<file path="src/rtl/vc_arb_pkg.sv">
// vc_arb_pkg: shared state encoding and width helpers for the credit-link arbiter
package vc_arb_pkg;
    typedef enum logic {IDLE, LOCK} state_t;
    function automatic int cnt_w(input int credits);
        return $clog2(credits + 1);
    endfunction
    function automatic int id_w(input int n);
        return (n > 1) ? $clog2(n) : 1;
    endfunction
endpackage

</file>
<file path="src/rtl/rr_picker.sv">
// rr_picker: combinational round-robin priority encoder starting at rr_ptr
module rr_picker
    import vc_arb_pkg::*;
#(
    parameter int NUM_REQ = 4
)(
    input  logic [NUM_REQ-1:0]        req_valid,
    input  logic [id_w(NUM_REQ)-1:0]  rr_ptr,
    output logic [id_w(NUM_REQ)-1:0]  winner,
    output logic                      any_valid
);
    localparam int IW = id_w(NUM_REQ);
    logic [2*NUM_REQ-1:0] dbl;
    logic [NUM_REQ-1:0]   rot;
    logic [IW-1:0]        off;
    logic [IW:0]          sum;
    // rotate so rr_ptr lands at bit 0, then take the lowest set bit
    assign dbl = {req_valid, req_valid} >> rr_ptr;
    assign rot = dbl[NUM_REQ-1:0];
    always_comb begin
        off = '0;
        for (int i = NUM_REQ - 1; i >= 0; i--) off = rot[i] ? IW'(i) : off;
    end
    assign sum       = {1'b0, rr_ptr} + {1'b0, off};
    assign winner    = (sum >= (IW+1)'(NUM_REQ)) ? IW'(sum - (IW+1)'(NUM_REQ)) : sum[IW-1:0];
    assign any_valid = |req_valid;
endmodule

</file>
<file path="src/rtl/vc_rr_arbiter.sv">
// vc_rr_arbiter: round-robin burst arbiter feeding a credit-flow-controlled link
module vc_rr_arbiter
    import vc_arb_pkg::*;
#(
    parameter int NUM_REQ   = 4,
    parameter int DATA_W    = 8,
    parameter int CREDITS   = 7,
    parameter int MAX_BURST = 4
)(
    input  logic                        clk,
    input  logic                        reset_n,
    input  logic [NUM_REQ-1:0]          req_valid,
    input  logic [NUM_REQ*DATA_W-1:0]   req_data,
    output logic [NUM_REQ-1:0]          req_ready,
    output logic                        tx_valid,
    output logic [DATA_W-1:0]           tx_data,
    input  logic                        credit_in,
    output logic [cnt_w(CREDITS)-1:0]   credits_avail,
    output logic [id_w(NUM_REQ)-1:0]    grant_id,
    output logic                        busy,
    output logic                        credit_err
);
    localparam int IW = id_w(NUM_REQ);
    localparam int CW = cnt_w(CREDITS);
    localparam int BW = $clog2(MAX_BURST + 1);
    state_t            state;
    logic [IW-1:0]     owner, rr_ptr, winner;
    logic [BW-1:0]     beat_cnt;
    logic              any_valid, ready_en, xfer, last_beat;
    logic [DATA_W-1:0] owner_data;
    rr_picker #(.NUM_REQ(NUM_REQ)) u_picker (
        .req_valid (req_valid),
        .rr_ptr    (rr_ptr),
        .winner    (winner),
        .any_valid (any_valid)
    );
    assign ready_en  = (state == LOCK) && (credits_avail != '0);
    assign req_ready = ready_en ? (NUM_REQ'(1) << owner) : '0;
    assign xfer      = ready_en && req_valid[owner];
    assign last_beat = beat_cnt == BW'(MAX_BURST - 1);
    assign grant_id  = owner;
    assign busy      = state == LOCK;
    always_comb begin
        owner_data = '0;
        for (int i = 0; i < NUM_REQ; i++) owner_data = (owner == IW'(i)) ? req_data[i*DATA_W +: DATA_W] : owner_data;
    end
    always_ff @(posedge clk or negedge reset_n) begin
        if (!reset_n) begin
            state         <= IDLE;
            rr_ptr        <= '0;
            owner         <= '0;
            beat_cnt      <= '0;
            credits_avail <= CW'(CREDITS);
            tx_valid      <= 1'b0;
            tx_data       <= '0;
            credit_err    <= 1'b0;
        end else begin
            tx_valid <= xfer;
            if (xfer) tx_data <= owner_data;
            if (xfer && !credit_in) credits_avail <= credits_avail - 1'b1;
            else if (!xfer && credit_in) begin
                if (credits_avail == CW'(CREDITS)) credit_err <= 1'b1;
                else credits_avail <= credits_avail + 1'b1;
            end
            if (state == IDLE) begin
                if (any_valid) begin
                    state    <= LOCK;
                    owner    <= winner;
                    beat_cnt <= '0;
                end
            end else if (!req_valid[owner] || (xfer && last_beat)) begin
                state  <= IDLE;
                rr_ptr <= (owner == IW'(NUM_REQ - 1)) ? '0 : owner + 1'b1;
            end else if (xfer) beat_cnt <= beat_cnt + 1'b1;
        end
    end
endmodule

</file>
<file path="config.mk">
export PLATFORM = asap7
export DESIGN_NAME = vc_rr_arbiter
export DESIGN_NICKNAME = d
export VERILOG_FILES = /design/src/rtl/vc_arb_pkg.sv /design/src/rtl/rr_picker.sv /design/src/rtl/vc_rr_arbiter.sv
export SDC_FILE = /design/constraint.sdc
export NUM_CORES = 1
export LEC_CHECK = 0
export BUFFER_PORTS_ARGS = -buffer_cell BUFx4_ASAP7_75t_R
export CORE_ASPECT_RATIO = 0.9
export CORE_MARGIN = 3
export CORE_UTILIZATION = 45
export CORNER = BC
export CTS_CLUSTER_SIZE = 20
export DETAILED_ROUTE_END_ITERATION = 6
export MAX_ROUTING_LAYER = M5
export PLACE_DENSITY = 0.72
export SLEW_MARGIN = 0
export SYNTH_ARGS = -nofsm -noshare
export SYNTH_HDL_FRONTEND = slang
export SYNTH_SLANG_ARGS = --single-unit
</file>
<file path="constraint.sdc">
# times in ps, capacitances in fF
create_clock -name clk -period 415 [get_ports clk]
set_clock_uncertainty 10 [all_clocks]
set_input_delay 20.75 -clock clk [delete_from_list [all_inputs] [get_ports clk]]
set_output_delay 20.75 -clock clk [all_outputs]
set_load 1 [all_outputs]
</file>
==> results of run 1 <==
==> placed cells by master (no fill, tap or decap), drive strengths merged <==
cell | synthesis | layout
BUF | 15 | 66
INV | 42 | 42
NAND2 | 26 | 26
OA211 | 22 | 22
DFFASRHQN | 21 | 21
TIEHI | 1 | 21
OAI21 | 13 | 13
OR3 | 12 | 12
OR4 | 9 | 9
AND3 | 7 | 7
NOR2 | 6 | 6
AO21 | 6 | 6
OR2 | 5 | 5
AND5 | 3 | 3
AND4 | 3 | 3
NAND3 | 2 | 2
AOI211 | 2 | 2
OA31 | 2 | 2
AND2 | 2 | 2
AOI221 | 1 | 1
AO32 | 1 | 1
XNOR2 | 1 | 1
OA21 | 1 | 1
AOI21 | 1 | 1
XOR2 | 1 | 1
OAI22 | 1 | 1
==> per-stage QoR <==
stage	hold slack (ps)	setup WS [ps]	cells
global route	7.15	107	327
global placement	19.3	124	320
floorplan	-15.0	208	226
finish	6.77	113	327
detailed placement	19.7	121	320
CTS	9.38	117	327
==> cell type report <==
class | instances | area (sq um) | area share
repair buffers | 62 | 6.23 | 0.193
clock buffers | 4 | 0.452 | 0.0140
flip-flops and latches | 21 | 7.96 | 0.247
well taps | 50 | 1.46 | 0.0451
tie cells | 21 | 0.919 | 0.0284
multi-input cells | 127 | 13.4 | 0.415
inverters | 42 | 1.87 | 0.0578
==> repair_timing <==
action | in CTS | in global routing
endpoints found under the setup margin | 0 | 0
hold buffers | 3 | 0
hold endpoints to repair | 23 | 0
gates resized for setup | 0 | 0
==> logic make-up (layout without fill, tap and decap cells) <==
kind of cell	after synthesis	in the layout	synth area share
other	1	21	0.00176
AOI/OAI and AO/OA	50	50	0.246
and+or+nand+nor	75	75	0.282
xor gates and xnor gates	2	2	0.0129
buffers and inverters	57	108	0.136
DFF	21	21	0.321
==> flip-flops by register name, summed over array words and instances (netlist names) <==
signal and cells:
beat_cnt 3, busy 1, credit_err 1, credits_avail 3, grant_id 2, rr_ptr 2, tx_data 8, tx_valid 1
==> layer usage <==
metal / vias up / track usage
M1: 815 / -
M2: 1099 / 0.0990
M3: 135 / 0.0756
M4: 29 / 0.0175
M5: 0 / 0.0173
M6: 0 / -
M7: - / -
==> worst max-delay path, stage by stage, from the launching register on <==
cell	delay, ps
DFFASRHQNx1	75
INVx1	37
OA211x2	44
OR4x2	60
OA211x2	47
OAI22x1	9
==> final timing paths <==
check | startpoint | endpoint | slack [ps] | depth (start not counted)
setup / recovery | grant_id[1]$_DFFE_PN0P_ | credits_avail[0]$_DFFE_PN1P_ | 113 | 5
hold / removal | reset_n | tx_data[5]$_DFFE_PN0P_ | 7 | 3
setup reg to reg | grant_id[1]$_DFFE_PN0P_ | credits_avail[0]$_DFFE_PN1P_ | 113 | 5
hold reg to reg | tx_data[4]$_DFFE_PN0P_ | tx_data[4]$_DFFE_PN0P_ | 29 | 1
max in group asynchronous | reset_n | credits_avail[0]$_DFFE_PN1P_ | 346 | 3
min in group clk | credit_in | credits_avail[1]$_DFFE_PN1P_ | 10 | 4
==> power by group through the flow <==
stage | registers, mW | clock network (mW) | logic [mW]
finish | 0.183 | 0.0511 | 0.397
global route | 0.187 | 0.0540 | 0.419
CTS | 0.183 | 0.0518 | 0.401
detailed placement | 0.185 | 0 | 0.399
global placement | 0.185 | 0 | 0.397
floorplan | 0.160 | 0 | 0.342
==> run summary, run 1 <==
Worst-Margin Slew: 85.3 ps
post-synth cell types: 32
via count: 2078
Synth top cells by count: INVx1, NAND2x1, OA211x2, DFFASRHQNx1, OAI21x1
status: complete, no violations
maximum VDD drop: 0.00358 V
CTS max path bufs: 2
CTS tree: done
number of H-tree levels: 1
DR top layer: M5
Starting Density: 0.472
HP Class: input port to asynchronous set/reset pin
RSZ-0062 raised after global routing: no
fmax: 3.31 GHz
Layout Area Growth over Synthesis: 30.3%
largest net degree at the start of global routing: 31
M4 routed WL: 72 um
die area: 180 sq um
DRT Pass-1 Iters: 4
max-cap viol count: 0
Synth area leaders: DFFASRHQNx1, OA211x2, NAND2x1, INVx1, OAI21x1
Period minus WS final: 302 ps
area leader, netlist: DFFASRHQNx1
Die Wd: 13.8 um
Post-Syn Instances: 206
HPWL Detailed: 530 um
clock share of power: 0.081
# diodes: 0
Fin. Hold Viols: 0
Startpoint Class: flop
#FFs+latches synth: 21
kind of critical path: flop to flop
Core Util, Final: 0.615
power share of the combinational group: 0.629
Tot Pwr: 0.631 mW
Rel. slew slack: 0.733
WP data arrival: 314 ps
count leader, synth: INVx1
CTS Root Cell: BUFx2
DRT M2 WL: 268 um
Filler cells: 320
Req. time, crit path: 427 ps
YS warnings: 1
Clock Sinks: 21
Final setup viols: 0
mapped cell area: 24.8 sq um
final period utilization: 0.728
Final Cell Area: 32.3 sq um
Max FO, Critical Path: 22
Synth top area share: 0.321
routability cong.: 0.596
total CTS buffers: 3
Leak Pwr: 17.3 nW
final net count: 317
GRT overflow: 0
Setup crit end kind: flop
GRT Total Usage: 0.0558
Slew Limit Fails: 0
M3 wire length: 262 um
Clock transition at path regs: 29 ps
P_int: 0.365 mW
switching share of power: 0.422
DRT antenna net count: 0
Core Rows: 25
Post-DP Area: 31.6 sq um
FFs w/ async S/R, synth: 1.00
vias in the first global route: 1902
DR vias/cell: 6.35
PwrDens: 19500 nW/um^2
post-CTS setup buffer count: 0
share of layout cells above drive strength 1: 0.375
Clk Latency, worst-skew pair: 36 ps
Seq pwr share: 0.290
DRT iter0 DRCs: 65
Fin Setup TNS: 0 ps
Port-buffer cells: 58
syn avg cell area: 0.120 sq um
I/O Pins: 59
Total Wirelength: 648 um
dominant synthesized flop cell: DFFASRHQNx1
DRC viols: 0
chip height: 13.0 um
DR WL/cell: 1.98 um
core area: 52.5 sq um
fraction of the yosys area taken by sequential cells: 0.321
sw power: 0.266 mW
first-pass GRT wire length: 997 um
Power figures use the tool's default switching activity.
==> run 2, diff against run 1 <==
PLACE_DENSITY = 0.75   (was 0.72)
clock period = 240 ps   (was 415 ps; I/O delays follow)
==> run summary, run 2 (synthesis gave the netlist of run 1 again) <==
Max FO, Critical Path: 38 (+73%)
vias in the first global route: 1879 (-1.2%)
fmax: 4.30 GHz
DRT Pass-1 Iters: 4 (unchanged)
post-CTS sizing: 0 (unchanged)
Port-buffer cells: 58 (unchanged)
Setup crit end kind: output pin
Clock Sinks: 21 (unchanged)
first-pass GRT wire length: 1030 um (+3.3%)
number of H-tree levels: 1 (unchanged)
Layout Area Growth over Synthesis: 33.9%
Top reg by flops: tx_data
DRT iter0 DRCs: 55 (-15%)
multi-input logic area: 13.4 sq um (unchanged)
clock share of power: 0.078 (-0.003)
Fin. Hold Viols: 0 (unchanged)
core area: 52.5 sq um (unchanged)
DRC viols: 0 (unchanged)
PwrDens: 34400 nW/um^2 (+76%)
Final setup viols: 0 (unchanged)
Worst-Margin Slew: 94.9 ps (+9.56 ps)
routability cong.: 0.601 (+0.87%)
share of layout cells above drive strength 1: 0.397 (+0.0218)
Tot Pwr: 1.14 mW (+81%)
chip height: 13.0 um (unchanged)
Period minus WS final: 233 ps
# diodes: 0 (unchanged)
Total Wirelength: 670 um (+3.4%)
commonest cells after routing, fill and taps aside: BUFx4, INVx1, NAND2x1
largest net degree at the start of global routing: 39 (+26%)
Core Rows: 25 (unchanged)
CTS max path bufs: 2 (unchanged)
DRT antenna net count: 0 (unchanged)
most common cell after layout, fill and taps aside: BUFx4
max-cap viol count: 0 (unchanged)
Die Wd: 13.8 um (unchanged)
total CTS buffers: 3 (unchanged)
Seq pwr share: 0.250 (-0.040)
CTS Root Cell: BUFx2
final net count: 327 (+3.2%)
GRT overflow: 0 (unchanged)
DR WL/cell: 1.99 um (+0.33%)
Leak Pwr: 18.1 nW (+4.4%)
post-CTS setup buffer count: 0 (unchanged)
Clock transition at path regs: 30 ps (about the same)
maximum VDD drop: 0.00847 V (+140%)
sw power: 0.476 mW (+79%)
Filler cells: 287 (-10%)
P_int: 0.666 mW (+82%)
via count: 2116 (+1.8%)
WP data arrival: 211 ps (-103 ps)
GRT Total Usage: 0.0578 (+0.00202)
Top Registers: tx_data x8, beat_cnt x3, credits_avail x3
kind of critical path: flop to output pin
HPWL Detailed: 556 um (+4.8%)
Fin Setup TNS: 0 ps (unchanged)
Clk Latency, worst-skew pair: 36 ps (about the same)
register area: 7.96 sq um (unchanged)
RSZ-0062 raised after global routing: no
I/O Pins: 59 (unchanged)
Starting Density: 0.472 (unchanged)
final period utilization: 0.970
status: complete, no violations
DR vias/cell: 6.28 (-1.2%)
CTS tree: done
Req. time, crit path: 218 ps (-209 ps)
die area: 180 sq um (unchanged)
HP Class: input port to flop
Startpoint Class: flop
Slew Limit Fails: 0 (unchanged)
switching share of power: 0.417 (-0.00503)
Rel. slew slack: 0.704 (-0.0299)
power share of the combinational group: 0.672 (+0.043)
max FFs per register: 8 (unchanged)
[run 2: per-layer routing]
metal	vias to the layer above	global-route usage	routed length, um
M7	-	-	0
M6	0	-	0
M5	0	0.0179	50
M4	31	0.0158	65
M3	134	0.0793	277
M2	1116	0.103	276
M1	835	-	-
[run 2: repair_timing]
item	in CTS	in global routing
hold buffers	6	0
endpoints found under the hold margin	23	0
setup endpoints to repair	0	0
[run 2: worst paths after layout]
| path | start | to | slack, ps | cells past startpoint |
|---|---|---|---|---|
| max | grant_id[0]$_DFFE_PN0P_ | req_ready[3] | 7 | 4 |
| min | credit_in | credits_avail[1]$_DFFE_PN1P_ | 2 | 4 |
| max reg2reg | grant_id[0]$_DFFE_PN0P_ | beat_cnt[0]$_DFFE_PN0P_ | 13 | 6 |
| min reg2reg | tx_data[3]$_DFFE_PN0P_ | tx_data[3]$_DFFE_PN0P_ | 29 | 1 |
| max in group asynchronous | reset_n | credits_avail[2]$_DFFE_PN1P_ | 171 | 4 |
| min in group asynchronous | reset_n | tx_valid$_DFF_PN0_ | 9 | 4 |
[run 2: final cells by class]
cell class / count / share of cell area
timing repair buffer: 72 / 0.214
multi-input combinational: 127 / 0.404
tap: 50 / 0.0439
inverter: 42 / 0.0562
sequential: 21 / 0.240
tie: 21 / 0.0277
clock buffer: 4 / 0.0136
[run 2: per-stage QoR]
stage,instances,cell area [sq um],hold slack [ps],utilization,worst slack [ps]
floorplan,226,25.7,-23.8,-,33.4
global placement,327,32.3,11.1,0.615,20.4
detailed placement,327,32.3,10.6,0.615,17.3
CTS,337,33.2,2.24,0.632,13.4
global route,337,33.2,2.67,0.632,1.23
finish,337,33.2,2.39,0.632,7.20
[run 2: power groups by stage]
stage,logic [mW],clock network (mW),registers (mW)
2_1_floorplan,0.591,0,0.277
3_3_place_gp,0.760,0,0.288
3_5_place_dp,0.765,0,0.290
4_1_cts,0.774,0.0887,0.285
5_1_grt,0.805,0.0920,0.290
6_report,0.767,0.0890,0.285
[run 2: critical path, stage by stage (launching register included)]
cell and delay [ps]:
DFFASRHQNx1 59, BUFx3 39, OR4x1 38, INVx1 7, BUFx4 17
==> run 3, diff against run 2 <==
CORE_MARGIN = 2   (was 3)
==> run summary, run 3 (synthesis gave the netlist of run 1 again) <==
Final setup viols: 0 (unchanged)
die area: 131 sq um (-28%)
Top Registers: tx_data x8, beat_cnt x3, credits_avail x3
maximum VDD drop: 0.00631 V (-25%)
Setup crit end kind: flop
Fin Hold WS: -1.68 ps (-4.07 ps)
DRT Pass-1 Iters: 4 (unchanged)
fmax: 4.27 GHz (-0.59%)
Slowest cell on crit path: DFFASRHQNx1
Clock transition at path regs: 28 ps (-2 ps)
DRT iter0 DRCs: 62 (+13%)
commonest cells after routing, fill and taps aside: BUFx4, INVx1, NAND2x1
Layout Area Growth over Synthesis: 32.4%
Period minus WS final: 234 ps (+1.37 ps)
core area: 52.1 sq um (-0.69%)
status: complete, but fails checks
largest net degree at the start of global routing: 40 (+2.6%)
DR vias/cell: 6.33 (+0.80%)
WP data arrival: 248 ps (+37 ps)
Seq pwr share: 0.252 (+0.002)
Rel. slew slack: 0.734 (+0.0308)
Core Util, Final: 0.629 (-0.00285)
Req. time, crit path: 254 ps (+36 ps)
CTS max path bufs: 2 (unchanged)
DR WL/cell: 1.73 um (-13%)
crit-path max cell delay: 50 ps (-9 ps)
hold buffer count at CTS: 3 (-3)
GRT Total Usage: 0.0700 (+0.0122)
PwrDens: 33500 nW/um^2 (-2.6%)
Critical path buffers and inverters: 3 (unchanged)
Starting Density: 0.476 (+0.00331)
Filler cells: 303 (+5.6%)
HPWL Detailed: 471 um (-15%)
final period utilization: 0.976 (+0.00572)
Slew Limit Fails: 0 (unchanged)
clock share of power: 0.059 (-0.019)
sw power: 0.463 mW (-2.8%)
chip height: 11.0 um (-15%)
HP Class: input port to asynchronous set/reset pin
post-CTS sizing: 0 (unchanged)
max-cap viol count: 0 (unchanged)
FF-to-FF path depth: 6 (unchanged)
first-pass GRT wire length: 927 um (-10%)
Total Wirelength: 577 um (-14%)
post-CTS setup buffer count: 0 (unchanged)
Fin Setup TNS: 0 ps (unchanged)
Worst-Margin Slew: 85.0 ps (-9.86 ps)
FF-to-FF Start: grant_id[1]$_DFFE_PN0P_
Clock Sinks: 21 (unchanged)
DRC viols: 0 (unchanged)
max FFs per register: 8 (unchanged)
via count: 2114 (-0.095%)
power share of the combinational group: 0.689 (+0.017)
CTS Root Cell: BUFx2
most common cell after layout, fill and taps aside: BUFx4
Die Wd: 11.8 um (-14%)
Core Rows: 25 (unchanged)
CP delay by family, top: buffers and inverters
DRT antenna net count: 0 (unchanged)
GRT overflow: 0 (unchanged)
I/O Pins: 59 (unchanged)
Fin. Hold Viols: 2 (+2)
Max FO, Critical Path: 12 (-68%)
fin worst setup slack: 5.82 ps (-1.37 ps)
Place WS: 11.0 ps (-6.25 ps)
# diodes: 0 (unchanged)
number of H-tree levels: 1 (unchanged)
Port-buffer cells: 58 (unchanged)
CTS tree: done
CP Cell Sequence: BUFx3 -> OA211x2 -> OR4x2 -> BUFx6f -> INVx3 -> AO21x2
vias in the first global route: 1883 (+0.21%)
Clk Latency, worst-skew pair: 35 ps (about the same)
share of layout cells above drive strength 1: 0.391 (-0.00637)
switching share of power: 0.421 (+0.00402)
Startpoint Class: flop
final net count: 324 (-0.92%)
Top reg by flops: tx_data
P_int: 0.637 mW (-4.4%)
total CTS buffers: 3 (unchanged)
violated checks: hold timing
worst r2r dst: beat_cnt[0]$_DFFE_PN0P_
routability cong.: 0.621 (+3.3%)
kind of critical path: flop to flop
RSZ-0062 raised after global routing: no
Worst R2R Setup Slack: 6 ps (-7 ps)
Leak Pwr: 17.8 nW (-1.8%)
## run 3: changes by cell type in the layout (fill, tap and decap cells not counted), sizes merged
cell,before,now
BUF,76,73
## run 3: worst max path at each step
stage	slack, ps	start	endpoint	cells after the start
floorplan	33	grant_id[0]$_DFFE_PN0P_	credits_avail[0]$_DFFE_PN1P_	7
global placement	13	grant_id[1]$_DFFE_PN0P_	beat_cnt[0]$_DFFE_PN0P_	6
detailed placement	11	grant_id[1]$_DFFE_PN0P_	beat_cnt[0]$_DFFE_PN0P_	6
CTS	7	grant_id[1]$_DFFE_PN0P_	beat_cnt[0]$_DFFE_PN0P_	6
global route	0.4	grant_id[1]$_DFFE_PN0P_	beat_cnt[0]$_DFFE_PN0P_	6
finish	6	grant_id[1]$_DFFE_PN0P_	beat_cnt[0]$_DFFE_PN0P_	6
## run 3: layout make-up
| class | instances | area, sq um | area share |
|---|---|---|---|
| well taps | 50 | 1.46 | 0.0444 |
| repair buffers | 69 | 6.90 | 0.210 |
| tie cells | 21 | 0.919 | 0.0280 |
| clock buffers | 4 | 0.292 | 0.00889 |
| multi-input cells | 127 | 13.4 | 0.409 |
| flip-flops and latches | 21 | 7.96 | 0.243 |
| inverters | 42 | 1.87 | 0.0569 |
## run 3: worst register-to-register path, stage by stage (launching register included)
cell and delay (ps):
DFFASRHQNx1 50, BUFx3 21, OA211x2 32, OR4x2 48
BUFx6f 25, INVx3 18, AO21x2 20
## run 3: power by group through the flow
stage / sequential [mW] / combinational, mW / clock, mW
3_3_place_gp: 0.281 / 0.757 / 0
2_1_floorplan: 0.277 / 0.591 / 0
4_1_cts: 0.277 / 0.763 / 0.0647
5_1_grt: 0.282 / 0.795 / 0.0681
6_report: 0.277 / 0.758 / 0.0646
3_5_place_dp: 0.281 / 0.761 / 0
## run 3: per-layer routing
metal,up-vias,track usage,wire [um]
M7,-,-,0
M6,0,-,0
M5,0,0.0181,32
M4,34,0.0164,46
M3,133,0.100,247
M2,1118,0.128,251
M1,829,-,-
## run 3: metrics by stage
step | total power [mW] | area (sq um) | std cells
2_1_floorplan | 0.868 | 25.7 | 226
3_3_place_gp | 1.04 | 32.3 | 327
3_5_place_dp | 1.04 | 32.3 | 327
4_1_cts | 1.11 | 32.8 | 334
5_1_grt | 1.15 | 32.8 | 334
6_report | 1.10 | 32.8 | 334
